--- src/rtl/frame_buf_sched.sv ---
// frame_buf_sched
// Ping-pong frame buffer scheduler. The writer side turns the incoming pixel
// stream into write strobes and linear addresses for one bank. The reader side
// serves display line requests from the other bank. The banks swap once a full
// frame is written and the displayed frame has been completely read (or nothing
// has been displayed yet).
module frame_buf_sched #(
   parameter int PX_PER_LINE = 330,
   parameter int LINES       = 110,
   parameter int ADDR_W      = 16,
   parameter int LINE_W      = 10
) (
   input  logic              clk,
   input  logic              reset,
   input  logic              pix_valid,
   input  logic [7:0]        pix_data,
   input  logic              sof,
   output logic              wr_en,
   output logic [ADDR_W-1:0] wr_addr,
   output logic [7:0]        wr_data,
   output logic              wr_bank,
   input  logic              line_req,
   input  logic [LINE_W-1:0] line_num,
   output logic              rd_en,
   output logic [LINE_W-1:0] rd_line,
   output logic              rd_bank,
   output logic              line_ack,
   output logic              line_err,
   output logic              frame_done,
   output logic              bank_swap,
   output logic              overflow
);

   localparam logic [ADDR_W-1:0] LAST_ADDR = ADDR_W'(PX_PER_LINE * LINES - 1);
   localparam logic [LINE_W-1:0] LAST_LINE = LINE_W'(LINES - 1);

   typedef enum logic [1:0] {
      W_IDLE,
      W_FILL,
      W_DONE
   } wState_t;

   // R_EWAIT holds a rejected request for one extra cycle so that rejections
   // are acknowledged with the same latency as real reads.
   typedef enum logic [2:0] {
      R_IDLE,
      R_READ,
      R_ACK,
      R_EWAIT,
      R_ERR
   } rState_t;

   wState_t           wState;
   rState_t           rState;
   logic [ADDR_W-1:0] nextAddr;
   logic [ADDR_W-1:0] pixAddr;
   logic              dispValid;
   logic              rdDone;
   logic              swapNow;

   // A swap is only considered while the reader is idle, so it never cuts a
   // line read in half; it also wins over a request arriving in that cycle.
   assign swapNow = (rState == R_IDLE) && (wState == W_DONE) && (rdDone || !dispValid);

   // A start-of-frame pixel always lands at address 0, otherwise at the running address.
   assign pixAddr = sof ? '0 : nextAddr;

   // Writer: registers each accepted pixel with its address, flags drops and the final pixel.
   always_ff @(posedge clk or negedge reset) begin
      if (!reset) begin
         wState     <= W_IDLE;
         nextAddr   <= '0;
         wr_en      <= 1'b0;
         wr_addr    <= '0;
         wr_data    <= '0;
         frame_done <= 1'b0;
         overflow   <= 1'b0;
      end else begin
         wr_en      <= 1'b0;
         frame_done <= 1'b0;
         case (wState)
            W_IDLE: begin
               if (pix_valid) begin
                  if (sof) begin
                     wr_en    <= 1'b1;
                     wr_addr  <= '0;
                     wr_data  <= pix_data;
                     nextAddr <= ADDR_W'(1);
                     wState   <= W_FILL;
                  end else begin
                     overflow <= 1'b1;
                  end
               end
            end
            W_FILL: begin
               if (pix_valid) begin
                  wr_en    <= 1'b1;
                  wr_addr  <= pixAddr;
                  wr_data  <= pix_data;
                  nextAddr <= pixAddr + 1'b1;
                  if (pixAddr == LAST_ADDR) begin
                     frame_done <= 1'b1;
                     wState     <= W_DONE;
                  end
               end
            end
            W_DONE: begin
               if (pix_valid) begin
                  overflow <= 1'b1;
               end
               if (swapNow) begin
                  wState <= W_IDLE;
               end
            end
            default: wState <= W_IDLE;
         endcase
      end
   end

   // Reader and bank ownership: serves line requests and performs the bank swap.
   always_ff @(posedge clk or negedge reset) begin
      if (!reset) begin
         rState    <= R_IDLE;
         rd_en     <= 1'b0;
         rd_line   <= '0;
         line_ack  <= 1'b0;
         line_err  <= 1'b0;
         bank_swap <= 1'b0;
         wr_bank   <= 1'b0;
         rd_bank   <= 1'b1;
         dispValid <= 1'b0;
         rdDone    <= 1'b0;
      end else begin
         rd_en     <= 1'b0;
         line_ack  <= 1'b0;
         line_err  <= 1'b0;
         bank_swap <= 1'b0;
         case (rState)
            R_IDLE: begin
               if (swapNow) begin
                  wr_bank   <= ~wr_bank;
                  rd_bank   <= ~rd_bank;
                  dispValid <= 1'b1;
                  rdDone    <= 1'b0;
                  bank_swap <= 1'b1;
               end else if (line_req) begin
                  if (!dispValid || (line_num > LAST_LINE)) begin
                     rState <= R_EWAIT;
                  end else begin
                     rd_line <= line_num;
                     rState  <= R_READ;
                  end
               end
            end
            R_READ: begin
               rd_en  <= 1'b1;
               rState <= R_ACK;
            end
            R_ACK: begin
               line_ack <= 1'b1;
               if (rd_line == LAST_LINE) begin
                  rdDone <= 1'b1;
               end
               rState <= R_IDLE;
            end
            R_EWAIT: begin
               rState <= R_ERR;
            end
            R_ERR: begin
               line_ack <= 1'b1;
               line_err <= 1'b1;
               rState   <= R_IDLE;
            end
            default: rState <= R_IDLE;
         endcase
      end
   end

endmodule

--- config.mk ---
export PLATFORM = ihp-sg13g2
export DESIGN_NAME = frame_buf_sched
export DESIGN_NICKNAME = d
export VERILOG_FILES = /design/src/rtl/frame_buf_sched.sv
export SDC_FILE = /design/constraint.sdc
export NUM_CORES = 1
export LEC_CHECK = 0
export BUFFER_PORTS_ARGS = -buffer_cell sg13g2_buf_2
export CORE_ASPECT_RATIO = 0.9
export CORE_MARGIN = 20
export CORE_UTILIZATION = 54
export DETAILED_ROUTE_END_ITERATION = 6
export PLACE_DENSITY = 0.93
export SYNTH_ARGS = -nofsm -noshare
export SYNTH_HDL_FRONTEND = slang
export SYNTH_SLANG_ARGS = --single-unit
export TNS_END_PERCENT = 10
--- constraint.sdc ---
create_clock -name clk -period 1.47 [get_ports clk]
set_clock_uncertainty 0.05 [all_clocks]
set_input_delay 0.147 -clock clk [delete_from_list [all_inputs] [get_ports clk]]
set_output_delay 0.147 -clock clk [all_outputs]
set_load 0.02 [all_outputs]
--- ihp-sg13g2_excerpts/config.mk ---
# From ihp-sg13g2/config.mk (excerpt)
# The design's config.mk overrides what is set with ?=.
export DONT_USE_CELLS += \
sg13g2_lgcp_1 \
sg13g2_sighold \
sg13g2_slgcp_1 \
sg13g2_dfrbp_2
export CORE_MARGIN ?= 17.5
export PLACE_DENSITY ?= 0.65
export MIN_ROUTING_LAYER    ?= Metal2
export MAX_ROUTING_LAYER    ?= Metal5
--- ihp-sg13g2_excerpts/tech.lef ---
# From ihp-sg13g2/lef/sg13g2_tech.lef (excerpt)
LAYER Metal2
  TYPE ROUTING ;
  DIRECTION VERTICAL ;
  PITCH 0.48 ;
  WIDTH 0.20 ;
END Metal2
LAYER Metal3
  TYPE ROUTING ;
  DIRECTION HORIZONTAL ;
  PITCH 0.42 ;
  WIDTH 0.20 ;
END Metal3
LAYER Metal4
  TYPE ROUTING ;
  DIRECTION VERTICAL ;
  PITCH 0.48 ;
  WIDTH 0.20 ;
END Metal4
LAYER Metal5
  TYPE ROUTING ;
  DIRECTION HORIZONTAL ;
  PITCH 0.42 ;
  WIDTH 0.20 ;
END Metal5
# From ihp-sg13g2/lef/sg13g2_stdcell.lef (excerpt)
SITE CoreSite
  CLASS CORE ;
  SIZE 0.48 BY 3.78 ;
END CoreSite
--- ihp-sg13g2_excerpts/setRC.tcl ---
# From ihp-sg13g2/setRC.tcl (excerpt)
# kohm/um and pF/um, for estimates until the routed wires are extracted.
set_layer_rc -layer Metal2 -resistance 2.53519E-03 -capacitance 1.69121E-04
set_layer_rc -layer Metal3 -resistance 1.54329E-03 -capacitance 1.82832E-04
set_layer_rc -layer Metal4 -resistance 6.31424E-04 -capacitance 1.66454E-04
set_layer_rc -layer Metal5 -resistance 6.84051E-04 -capacitance 8.57431E-05
set_wire_rc -signal -resistance 2.07259E-03 -capacitance 1.73072E-04
set_wire_rc -clock -resistance 2.48603E-03 -capacitance 1.44812E-04
--- ihp-sg13g2_excerpts/cells.lib ---
/* Parts of the Liberty data used for synthesis and timing (excerpt, values as in the source).
   Cells: for some kinds of gate, the type with the most instances after synthesis of the first run.
   It also covers part of the worst setup path after layout of the first run. Delay tables are given
   for some arcs of that path, cut to the rows and columns near its slews and loads. Where several
   tables fit an arc's edges, the slowest sets its delay; tables that set no delay on this path are
   left out. The other tables are samples, cut to their first index points. Other cells, attributes
   and tables are omitted. */
/* ihp-sg13g2/lib/sg13g2_stdcell_typ_1p20V_25C.lib */
library (sg13g2_stdcell_typ_1p20V_25C) {
  delay_model : table_lookup;
  capacitive_load_unit (1,pf);
  leakage_power_unit : "1pW";
  time_unit : "1ns";
  voltage_unit : "1V";
  input_threshold_pct_fall : 50;
  input_threshold_pct_rise : 50;
  nom_temperature : 25;
  nom_voltage : 1.2;
  output_threshold_pct_fall : 50;
  output_threshold_pct_rise : 50;
  slew_lower_threshold_pct_fall : 20;
  slew_lower_threshold_pct_rise : 20;
  slew_upper_threshold_pct_fall : 80;
  slew_upper_threshold_pct_rise : 80;
  operating_conditions (sg13g2_stdcell_typ_1p20V_25C) {
    process : 1;
    temperature : 25;
    voltage : 1.2;
  }
  lu_table_template (TIMING_DELAY_7x7ds1) {
    variable_1 : input_net_transition;
    variable_2 : total_output_net_capacitance;
  }
  power_lut_template (passive_POWER_7x1ds1) {
    variable_1 : input_transition_time;
  }
  cell (sg13g2_a21o_1) {
    area : 12.7008;
    pin (X) {
      direction : "output";
      function : "((A1*A2)+B1)";
      max_capacitance : 0.3;
      timing () {
        related_pin : "A2";
        timing_sense : positive_unate;
        timing_type : combinational;
        when : "!B1";
        cell_fall (TIMING_DELAY_7x7ds1) {
          index_1 ("0.0186, 0.0966");
          index_2 ("0.001, 0.0234, 0.039");
          values ( \
            "0.100553, 0.165033, 0.201213", \
            "0.131804, 0.196942, 0.23306" \
          );
        }
      }
    }
    pin (A1) {
      direction : "input";
      capacitance : 0.00271758;
    }
    pin (A2) {
      direction : "input";
      capacitance : 0.00280734;
    }
    pin (B1) {
      direction : "input";
      capacitance : 0.00263163;
    }
  }
  cell (sg13g2_buf_1) {
    area : 7.2576;
    pin (X) {
      direction : "output";
      function : "A";
      max_capacitance : 0.3;
      timing () {
        related_pin : "A";
        timing_sense : positive_unate;
        timing_type : combinational;
        cell_rise (TIMING_DELAY_7x7ds1) {
          index_1 ("0.174, 0.3294, 0.6408");
          index_2 ("0.001, 0.0234");
          values ( \
            "0.103788, 0.170779", \
            "0.132908, 0.202704", \
            "0.172056, 0.249008" \
          );
        }
      }
    }
    pin (A) {
      direction : "input";
      capacitance : 0.00226339;
    }
  }
  cell (sg13g2_dfrbpq_1) {
    area : 48.9888;
    cell_leakage_power : 510.516;
    pin (Q) {
      direction : "output";
      function : "IQ";
      max_capacitance : 0.3;
      timing () {
        related_pin : "CLK";
        timing_sense : non_unate;
        timing_type : rising_edge;
        cell_rise (TIMING_DELAY_7x7ds1) {
          index_1 ("0.0186, 0.0966");
          index_2 ("0.001, 0.0234, 0.039");
          values ( \
            "0.156312, 0.221556, 0.264872", \
            "0.193883, 0.259702, 0.303134" \
          );
        }
      }
    }
    pin (CLK) {
      direction : "input";
      capacitance : 0.00276968;
      internal_power () {
        rise_power (passive_POWER_7x1ds1) {
          index_1 ("0.0186, 0.0966");
          values ( \
            "0.0110468, 0.0106605" \
          );
        }
      }
    }
    pin (D) {
      direction : "input";
      capacitance : 0.00141962;
    }
    pin (RESET_B) {
      direction : "input";
      capacitance : 0.00508666;
    }
    ff (IQ,IQN) {
      clear : "RESET_B'";
      clocked_on : "CLK";
      next_state : "D";
    }
  }
  cell (sg13g2_inv_1) {
    area : 5.4432;
    cell_leakage_power : 63.0032;
    pin (Y) {
      direction : "output";
      function : "!(A)";
      max_capacitance : 0.3;
    }
    pin (A) {
      direction : "input";
      capacitance : 0.00286745;
    }
  }
  cell (sg13g2_nand2_1) {
    area : 7.2576;
    cell_leakage_power : 81.2456;
    pin (Y) {
      direction : "output";
      function : "!(A*B)";
      max_capacitance : 0.3;
      timing () {
        related_pin : "A";
        timing_sense : negative_unate;
        timing_type : combinational;
        cell_fall (TIMING_DELAY_7x7ds1) {
          index_1 ("0.0186, 0.0966, 0.174, 0.3294");
          index_2 ("0.001, 0.0234");
          values ( \
            "0.0301493, 0.124142", \
            "0.0529312, 0.165599", \
            "0.0657727, 0.201198", \
            "0.083334, 0.257155" \
          );
        }
      }
    }
    pin (A) {
      direction : "input";
      capacitance : 0.00288593;
    }
    pin (B) {
      direction : "input";
      capacitance : 0.00297812;
    }
  }
  cell (sg13g2_nand2b_1) {
    area : 9.072;
    pin (Y) {
      direction : "output";
      function : "!(!A_N*B)";
      max_capacitance : 0.3;
      timing () {
        related_pin : "B";
        timing_sense : negative_unate;
        timing_type : combinational;
        cell_fall (TIMING_DELAY_7x7ds1) {
          index_1 ("0.0966, 0.174");
          index_2 ("0.001, 0.0234");
          values ( \
            "0.0611691, 0.167966", \
            "0.0754259, 0.198831" \
          );
        }
      }
    }
    pin (A_N) {
      direction : "input";
      capacitance : 0.00224218;
    }
    pin (B) {
      direction : "input";
      capacitance : 0.00302537;
    }
  }
  cell (sg13g2_nor4_2) {
    area : 21.7728;
    pin (Y) {
      direction : "output";
      function : "!(A+B+C+D)";
      max_capacitance : 0.6;
      timing () {
        related_pin : "C";
        timing_sense : negative_unate;
        timing_type : combinational;
        cell_rise (TIMING_DELAY_7x7ds1) {
          index_1 ("0.0966, 0.174, 0.3294");
          index_2 ("0.001, 0.0468");
          values ( \
            "0.115165, 0.392629", \
            "0.13108, 0.416917", \
            "0.153907, 0.466131" \
          );
        }
      }
    }
    pin (A) {
      direction : "input";
      capacitance : 0.00575888;
    }
    pin (B) {
      direction : "input";
      capacitance : 0.00571716;
    }
    pin (C) {
      direction : "input";
      capacitance : 0.00567206;
    }
    pin (D) {
      direction : "input";
      capacitance : 0.00553397;
    }
  }
}
== Use of the excerpt's cells after synthesis of the first run ==
Cells by type
  dfrbpq_1: number 66, area 3233.3 µm²
  inv_1: number 30, area 163.3 µm²
  nand2_1: number 24, area 174.2 µm²
  a21o_1: number 8, area 101.6 µm²
  buf_1: number 7, area 50.8 µm²
  nand2b_1: number 6, area 54.4 µm²
  nor4_2: number 3, area 65.3 µm²
  other types (20): number 134, area 1527.0 µm²
  total: number 278, area 5369.9 µm²

== Slew, load and delay along the final worst setup path of the first run ==
Loads are pin plus wire capacitance. Wire resistance can move a delay away from a plain table lookup.
Start of the path
  kind: register -> register
  clock arrival at the launching flip-flop: 0.3269 ns
Arc by arc
  dfrbpq_1: arc CLK -> Q, edge in and out rise -> rise, wire delay to the input 0.0000 ns, input transition 0.0329 ns, fanout 6, output load 0.0324 pF, arc delay 0.2534 ns
  nand2_1: arc A -> Y, edge in and out rise -> fall, wire delay to the input 0.0004 ns, input transition 0.1370 ns, fanout 4, output load 0.0210 pF, arc delay 0.1705 ns
  nor4_2: arc C -> Y, edge in and out fall -> rise, wire delay to the input 0.0002 ns, input transition 0.1486 ns, fanout 3, output load 0.0166 pF, arc delay 0.2219 ns
  buf_1: arc A -> X, edge in and out rise -> rise, wire delay to the input 0.0002 ns, input transition 0.1998 ns, fanout 5, output load 0.0224 pF, arc delay 0.1728 ns
  nand2b_1: arc B -> Y, edge in and out rise -> fall, wire delay to the input 0.0002 ns, input transition 0.1000 ns, fanout 2, output load 0.0082 pF, arc delay 0.0962 ns
  a21o_1: arc A2 -> X, edge in and out fall -> fall, wire delay to the input 0.0001 ns, input transition 0.0659 ns, fanout 1, output load 0.0058 pF, arc delay 0.1332 ns
  a21o_1: arc A2 -> X, edge in and out fall -> fall, wire delay to the input 0.0001 ns, input transition 0.0351 ns, fanout 1, output load 0.0040 pF, arc delay 0.1157 ns
End of the path
  data arrival time: 1.4918 ns
  required time: 1.6341 ns
  setup slack: 0.1423 ns

==> flow_results.org, run 1 <==
** Floorplanning
- The die is 135 µm tall.
- Total core area :: 9490 µm²
- Floorplan row count :: 24
- The floorplan step defined a die boundary enclosing 19500 µm².
- Top-Level Pins :: 66
- Tap insertion was completed with 0 tapcells.
- Horizontal die dimension :: 145 µm
- Once the floorplan was initialized, standard cells occupied 56.6% of the core.

** Global route
- Entering global routing, the biggest net connects 17 pins.
- Global-route wire length before repair :: 16.6 mm
- Antenna violations before repair :: 0
- Gr ovfl total :: 0
- Number of global-route vias before repair :: 2436
- Total Routing Usage GR :: 7.74%

** Timing
- Final total negative setup slack :: 0 ns
- Share of the clock period used by the worst path :: 90.3%
- Final count of pins violating max slew :: 0
- Fmax :: 753 MHz
- The number of max-fanout violations in the final report came to 1.
- At the pin with the least slew margin, the transition time is 0.324 ns.
- Total of endpoints with negative setup slack in the final report :: 0
- Minimum clock period :: 1.33 ns
- Max transition margin :: 87.1%
- Unrepaired setup endpoints after global routing :: false
- Count of endpoints failing hold in the final timing report :: 0

** Critical path
- Tracing the worst setup path back leads to its startpoint at nextAddr[2]$_DFFE_PN0P_.
- At the worst endpoint, the required time is 1.63 ns.
- R2R Path End :: nextAddr[9]$_DFFE_PN0P_
- Most numerous cell on the critical path :: a21o_1
- The worst setup path is of the flip-flop to flip-flop kind.
- Critical path arrival :: 1.49 ns
- End point of the critical path :: nextAddr[9]$_DFFE_PN0P_
- Critical-path cell list :: nand2_1, nor4_2, buf_1, nand2b_1, a21o_1, a21o_1
- Critical path capture point type :: flip-flop
- The number of cells on the worst reg-to-reg path is 6.
- Maximum cell stage delay along the critical path :: 0.25 ns
- The worst register-to-register path begins at nextAddr[2]$_DFFE_PN0P_.
- The worst setup path is launched from a flip-flop.
- Of all nets on the critical path, the largest fanout is 6.
- Worst reg2reg setup slack :: 0.14 ns
- Crit-path slowest cell :: dfrbpq_1

** Synthesis
- Post-synthesis xor/xnor area fraction :: 0.811%
- Sequential cells were found to cover 60.2% of the synthesized design area.
- A synthesized cell averages 19.3 µm².
- Largest family of logic cells by synthesized area :: simple AND/OR/NAND/NOR gates
- The cell count after synthesis came out at 278.
- Number of distinct standard cells referenced by the synthesized netlist :: 27
- The mapped netlist covers 5370 µm².
- Synthesis Warnings :: 1
- Synthesized-area fraction occupied by and/or/nand/nor cells :: 16.2%
- Complex-gate fraction of the synthesized area :: 10.4%
- The synthesized design contains 66 register bits.
- The number of nets in the synthesized netlist is 301.
- In the synthesized netlist, mux cells make up 6.76% of the area.

** Clock network
- Sinks on the clock net :: 66
- Cells resized by post-CTS repair :: 0
- Clock tree from TritonCTS :: done
- CTS placed an instance of buf_4 at the clock tree root.
- The H-tree generated during clock tree synthesis spans 4 levels.
- Clock slew at reported path FFs :: 0.03 ns
- Number of hold-repair buffers added at the cts stage :: 16
- Latest clock arrival within the worst-skew pair :: 0.33 ns
- Num CTS Buffers :: 17
- Setup bufs post-CTS :: 0
- Largest buffer count on any clock path :: 2

** Place
- In this run the cell area measured after placement is 6020 µm².
- Routability-driven placement finished with a final weighted congestion of 0.550.
- Placed wire-length estimate :: 8.06 mm
- Input and output buffers added on the ports amount to 65.

** Power and ir drop
- Pleak :: 220 nW
- P per Cell Area :: 649 nW/µm²
- The worst-case IR drop observed on VDD is 8.10 mV.

** Drt
- Routed WL per cell :: 26.9 µm
- Once detail routing completed, the nets flagged for antenna violations numbered 0.
- First drt pass iteration count :: 4
- Detailed-route via count :: 2500
- Violation count after the first detailed-route iteration :: 150
- Final routed DRC violation total :: 0
- The routed design has 10.9 mm of wire.
- After detailed routing, the number of vias per cell comes to 6.16.

** Layout
- Layout-stage area growth over the synthesis result :: 25.7%
- Number of nets in the layout :: 417
- The post-route netlist has 21.9% of its cells at a drive strength greater than 1.
- Ant diodes :: 0
- For this run, the share of the core covered by cells in the final layout is 71.1%.
- The finished cells cover 6750 µm².

** Status
- Violations in the final reports :: max-fanout violations
- The run finished, with violations left.

** Worst hold path
- Hold WC Path Type :: input pin to asynchronous set/reset pin

** Job
- The tool flagged a number of max-cap violations equal to 0.
## registers in the layout, summed over array words and instances (netlist names), 2 cells and up
name and cells:
nextAddr 16, rState 3, rd_line 10, wState 2
wr_addr 16, wr_data 8
## synth_stat cells
library cell	instances	area share [%]
buf_16	1	0.84
a21o_1	8	1.9
buf_1	7	0.95
a21oi_1	8	1.4
mux2_1	20	6.8
nand4_1	5	1.0
nand3b_1	3	0.71
nor4_2	3	1.2
nand3_1	7	1.2
dfrbpq_1	66	60
nor4_1	3	0.61
and4_1	2	0.54
o21ai_1	21	3.5
nand2b_1	6	1.0
nand2_1	24	3.2
and3_1	1	0.24
nor3_1	13	2.2
and2_1	9	1.5
buf_8	1	0.44
buf_2	2	0.34
a22oi_1	18	3.6
inv_1	30	3.0
nand2b_2	1	0.27
nor2_1	8	1.1
nor2b_1	6	1.0
or2_1	2	0.34
xnor2_1	3	0.81
## metrics by stage
| step | hold slack (ns) | total power, W | setup slack, ns | std cells |
|---|---|---|---|---|
| floorplan | 0.194 | 0.00286 | 0.311 | 278 |
| global placement | 0.219 | 0.00300 | 0.242 | 359 |
| detailed placement | 0.229 | 0.00302 | 0.183 | 359 |
| CTS | 0.0205 | 0.00440 | 0.156 | 406 |
| global route | 0.0152 | 0.00452 | 0.0655 | 406 |
| finish | 0.0237 | 0.00438 | 0.142 | 406 |
## per-layer routing
layer | vias to the layer above | track usage [%] | wire [µm]
Metal1 | 1255 | - | -
Metal2 | 1158 | 21.5 | 5930
Metal3 | 83 | 10.9 | 4470
Metal4 | 4 | 0.0978 | 496
Metal5 | - | 0 | 45
## final cells by class
cell class / count / area, µm²
Sequential cell: 66 / 3230
Timing Repair Buffer: 108 / 1050
Clock inverter: 14 / 76.2
Multi-Input combinational cell: 171 / 1840
Clock buffer: 17 / 392
Inverter: 30 / 163
Fill cell: 425 / 2740
## critical path, delay by kind of cell (launching register included)
family	cells	cell delay, ns
DFF	1	0.25
and+or+nand+nor	3	0.49
buffers and inverters	1	0.17
AOI/OAI and AO/OA	2	0.25
## worst min-delay path by stage
stage / from / endpoint / slack, ns / cells past startpoint
floorplan: reset / bank_swap$_DFF_PN0_ / 0.19 / 0
global placement: wr_bank$_DFFE_PN0P_ / wr_bank$_DFFE_PN0P_ / 0.22 / 1
detailed placement: overflow$_DFFE_PN0P_ / overflow$_DFFE_PN0P_ / 0.23 / 1
CTS: reset / nextAddr[13]$_DFFE_PN0P_ / 0.02 / 1
global route: reset / nextAddr[13]$_DFFE_PN0P_ / 0.02 / 1
finish: reset / nextAddr[13]$_DFFE_PN0P_ / 0.02 / 1
## where the power goes
part           total, W  internal (W)  switching [W]
Clock           0.00136      0.000847       0.000511
Combinational  0.000360      0.000157       0.000204
Sequential      0.00267       0.00259      0.0000753
## kinds of logic (layout without fill, tap and decap cells)
kind of cell / Yosys count / in the layout
buffers and inverters: 41 / 169
AO/OA/AOI/OAI: 55 / 55
multiplexers: 20 / 20
XOR/XNOR: 3 / 3
AND/OR/NAND/NOR: 93 / 93
flip-flops: 66 / 66
## layout by cell type, fill, tap and decap left out, types with 2 or more instances in the layout
cell type,synthesis,final
nor4_2,3,3
nand2_1,24,24
nor4_1,3,3
buf_8,1,16
dfrbpq_1,66,66
a22oi_1,18,18
xnor2_1,3,3
nor3_1,13,13
a21o_1,8,8
nor2_1,8,8
nand2b_1,6,6
nand3b_1,3,3
and2_1,9,9
nor2b_1,6,6
mux2_1,20,20
nand4_1,5,5
buf_2,2,68
nand3_1,7,7
a21oi_1,8,8
or2_1,2,2
dlygate4sd3_1,0,16
o21ai_1,21,21
buf_1,7,24
inv_1,30,44
and4_1,2,2
No activity file was read; power rests on OpenSTA's default activity.
==> run 2: changes to the inputs <==
--- a/config.mk
+++ b/config.mk
@@ -10,6 +10,8 @@
 export CORE_MARGIN = 20
 export CORE_UTILIZATION = 54
 export DETAILED_ROUTE_END_ITERATION = 6
+export HOLD_SLACK_MARGIN = 0.05
+export MAX_ROUTING_LAYER = Metal4
 export PLACE_DENSITY = 0.93
 export SYNTH_ARGS = -nofsm -noshare
 export SYNTH_HDL_FRONTEND = slang
==> run 2 against run 1 <==
- the flow still finishes with violations (max-fanout violations)
- sequential cell count unchanged
- utilization up 0.34 points
- register-to-register slack barely moved
- wire length is 0.15% lower
- global-route usage increased by 3.2 points
- critical endpoint unchanged
==> flow_results.org, run 2 (synthesis gave the netlist of run 1 again) <==
** Timing
- The worst-margin pin slew is 0.323 ns (-0.00188 ns).
- Final count of pins violating max slew :: 0 (unchanged)
- Minimum clock period :: 1.32 ns (-0.00411 ns)
- Final total negative setup slack :: 0 ns (unchanged)
- Fmax :: 756 MHz (+0.31%)
- Count of endpoints failing hold in the final timing report :: 0 (unchanged)
- Setup repair after global routing left no endpoint under its margin.
- The worst slew margin relative to its limit came to 87.1% (about the same).
- The number of max-fanout violations in the final report was 1 (unchanged).
- The final-report setup violation count is 0 (unchanged).
- The share of the clock period used by the worst path after layout came to 90.0% (-0.28 points).

** Layout
- Seq. cell area :: 3230 µm² (unchanged)
- Final Non-Filler Cells :: 408 (+0.49%)
- The count of inserted antenna diode cells came to 0 (unchanged).
- The largest registers in the layout are nextAddr: 16 flops, wr_addr: 16 flops, rd_line: 10 flops.
- The top cell types in the final layout, fill and taps aside, are buf_2 (68), dfrbpq_1 (66), inv_1 (44).
- The multi-input gate area in the final layout is 1840 µm² (unchanged).
- Number of fill cells :: 422 (-0.71%)
- The proportion of layout cells with a drive suffix above 1 was 21.8% (-0.11 points).
- Number of nets in the layout :: 419 (+0.48%)
- Total non-filler cell area in the finished layout :: 6790 µm² (+0.48%)
- The area growth from synthesis to layout is 26.4%.
- Most frequent standard cell in the layout excluding fill and tap cells :: buf_2

** Place
- Number of placed instances, taps included :: 359 (unchanged)
- Post-placement cell area :: 6020 µm² (unchanged)
- The global placement routability congestion was 0.680 (+24%).
- Placed wire-length estimate :: 8.06 mm (unchanged)
- Port Buffers :: 65 (unchanged)

** Global route
- The Metal3 layer usage reported by global route is 10.8% (-0.089 points).
- The number of global-route vias before repair is 2445 (+0.37%).
- Gr ovfl total :: 0 (unchanged)
- Antenna violations before repair :: 0 (unchanged)
- Routing usage on Metal2 :: 21.8% (+0.34 points)
- Total Routing Usage GR :: 10.9% (+3.2 points)
- The maximum number of pins on one net before global-route repair came to 17 (unchanged).
- Metal4 GRT Util :: 0.0978% (unchanged)
- The global-route wire length before repair came to 16.8 mm (+0.82%).
- Top Usage Layer GRT :: Metal2

** Floorplanning
- The standard-cell row count is 24 (unchanged).
- Top-Level Pins :: 66 (unchanged)
- The area inside the core boundary was 9490 µm² (unchanged).
- Number of well-tap cells placed :: 0 (unchanged)
- The floorplan die area was 19500 µm² (unchanged).
- Initial Util :: 56.6% (unchanged)
- Die boundary height :: 135 µm (unchanged)
- Horizontal die dimension :: 145 µm (unchanged)

** Drt
- The total routed wirelength came to 10.9 mm (-0.15%).
- The routed wire length on Metal4 came to 401 µm (-19%).
- The Metal3 wire length came to 4.45 mm (-0.47%).
- First drt pass iteration count :: 4 (unchanged)
- Via count normalized by instance count :: 6.12 (-0.65%)
- The violation count after the first detailed-routing iteration is 138 (-8.0%).
- Number of routed nets with antenna violations :: 0 (unchanged)
- The DRC violations left was 0 (unchanged).
- The detail-routed net length per standard cell was 26.8 µm (-0.64%).
- Wl on Metal2 :: 6.08 mm (+2.5%)
- Detailed-route via count :: 2496 (-0.16%)

** Critical path
- Critical-path cell list :: nand2_1, nor4_2, buf_1, nand2b_1, a21o_1, a21o_1
- Number of buffers and inverters on the critical path :: 1 (unchanged)
- Crit path max fanout :: 8 (+2)
- Most numerous cell on the critical path :: a21o_1
- The critical path required time is 1.63 ns (about the same).
- Kind of start point of the critical path :: flip-flop
- Critical path capture point type :: flip-flop
- The arrival time at the worst endpoint was 1.49 ns (about the same).
- The worst setup path is of the flip-flop to flip-flop kind.
- On the critical path the largest part of the delay comes from simple AND/OR/NAND/NOR gates.
- For this design, the slowest cell found on the critical path is dfrbpq_1.
- Maximum cell stage delay along the critical path :: 0.26 ns (about the same)

** Worst hold path
- The min-delay analysis places its worst path in the category input pin to flip-flop.

** Clock network
- The number of post-CTS setup repair buffers came to 0 (unchanged).
- Root Buffer :: buf_4
- The clock-pin slew on the worst setup and hold paths is 0.03 ns (about the same).
- The source-to-sink clock delay at the later pin of the worst-skew pair is 0.33 ns (about the same).
- The total clock buffers created by CTS came to 17 (unchanged).
- TritonCTS built the clock tree.
- The number of sinks on the clock net came to 66 (unchanged).
- The H-tree level count is 4 (unchanged).
- Largest buffer count on any clock path :: 2 (unchanged)

** Power and ir drop
- The worst voltage drop across the vdd grid is 8.00 mV (-1.4%).
- P per Cell Area :: 647 nW/µm² (-0.34%)
- The leakage dissipation is 219 nW (-0.53%).

** Status
- Violations in the final reports :: max-fanout violations
- Outcome :: complete, but fails checks

** Job
- Count of max-cap constraint violations :: 0 (unchanged)
-- run 2: changes by cell type in the layout (fill, tap and decap cells not counted) --
cell	change
dlygate4sd3_1	+2
-- run 2: area by class of cell --
class	count	share of cell area (%)
repair buffers	110	16.0
clock inverters	14	1.12
flip-flops and latches	66	47.6
inverters	30	2.41
clock buffers	17	5.78
multi-input cells	171	27.1
-- run 2: worst paths after layout --
| path | start | end | slack, ns | depth (start not counted) |
|---|---|---|---|---|
| worst max-delay path | nextAddr[0]$_DFFE_PN0P_ | nextAddr[9]$_DFFE_PN0P_ | 0.15 | 6 |
| worst min-delay path | sof | nextAddr[12]$_DFFE_PN0P_ | 0.1 | 4 |
| worst max register to register | nextAddr[0]$_DFFE_PN0P_ | nextAddr[9]$_DFFE_PN0P_ | 0.15 | 6 |
| worst min register to register | rd_line[8]$_DFFE_PN0P_ | rd_line[8]$_DFFE_PN0P_ | 0.23 | 1 |
| max in group asynchronous | reset | nextAddr[3]$_DFFE_PN0P_ | 0.54 | 4 |
| min in group asynchronous | reset | nextAddr[13]$_DFFE_PN0P_ | 0.37 | 2 |
-- run 2: metrics by stage --
step / util (%) / hold WS [ns] / power, W / worst slack [ns]
after CTS: 71.5 / 0.0856 / 0.00441 / 0.156
after global routing: 71.5 / 0.0865 / 0.00453 / 0.0644
after floorplan: - / 0.194 / 0.00286 / 0.311
after detailed placement: 63.5 / 0.229 / 0.00302 / 0.183
final: 71.5 / 0.0963 / 0.00439 / 0.146
after global placement: 63.5 / 0.219 / 0.00300 / 0.242
-- run 2: worst reg2reg max path, stage delays in order (launching register included) --
cell	delay, ns
dfrbpq_1	0.26
nand2_1	0.16
nor4_2	0.23
buf_1	0.17
nand2b_1	0.10
a21o_1	0.13
a21o_1	0.12
-- run 2: what timing repair did --
| item | in CTS | in global routing |
|---|---|---|
| resized for setup | 0 | 0 |
| endpoints found under the hold margin | 19 | 0 |
| hold buffers | 18 | 0 |
-- run 2: per-layer routing --
metal / up-vias / part of all wire, %
Metal5: - / 0
Metal4: 0 / 3.7
Metal3: 77 / 41
Metal2: 1155 / 56
Metal1: 1264 / -
-- run 2: report_power, final --
group	total, W	internal, W	switching (W)
logic	0.000363	0.000159	0.000204
clock network	0.00136	0.000847	0.000514
registers	0.00267	0.00259	0.0000744
total	0.00439	0.00360	0.000792
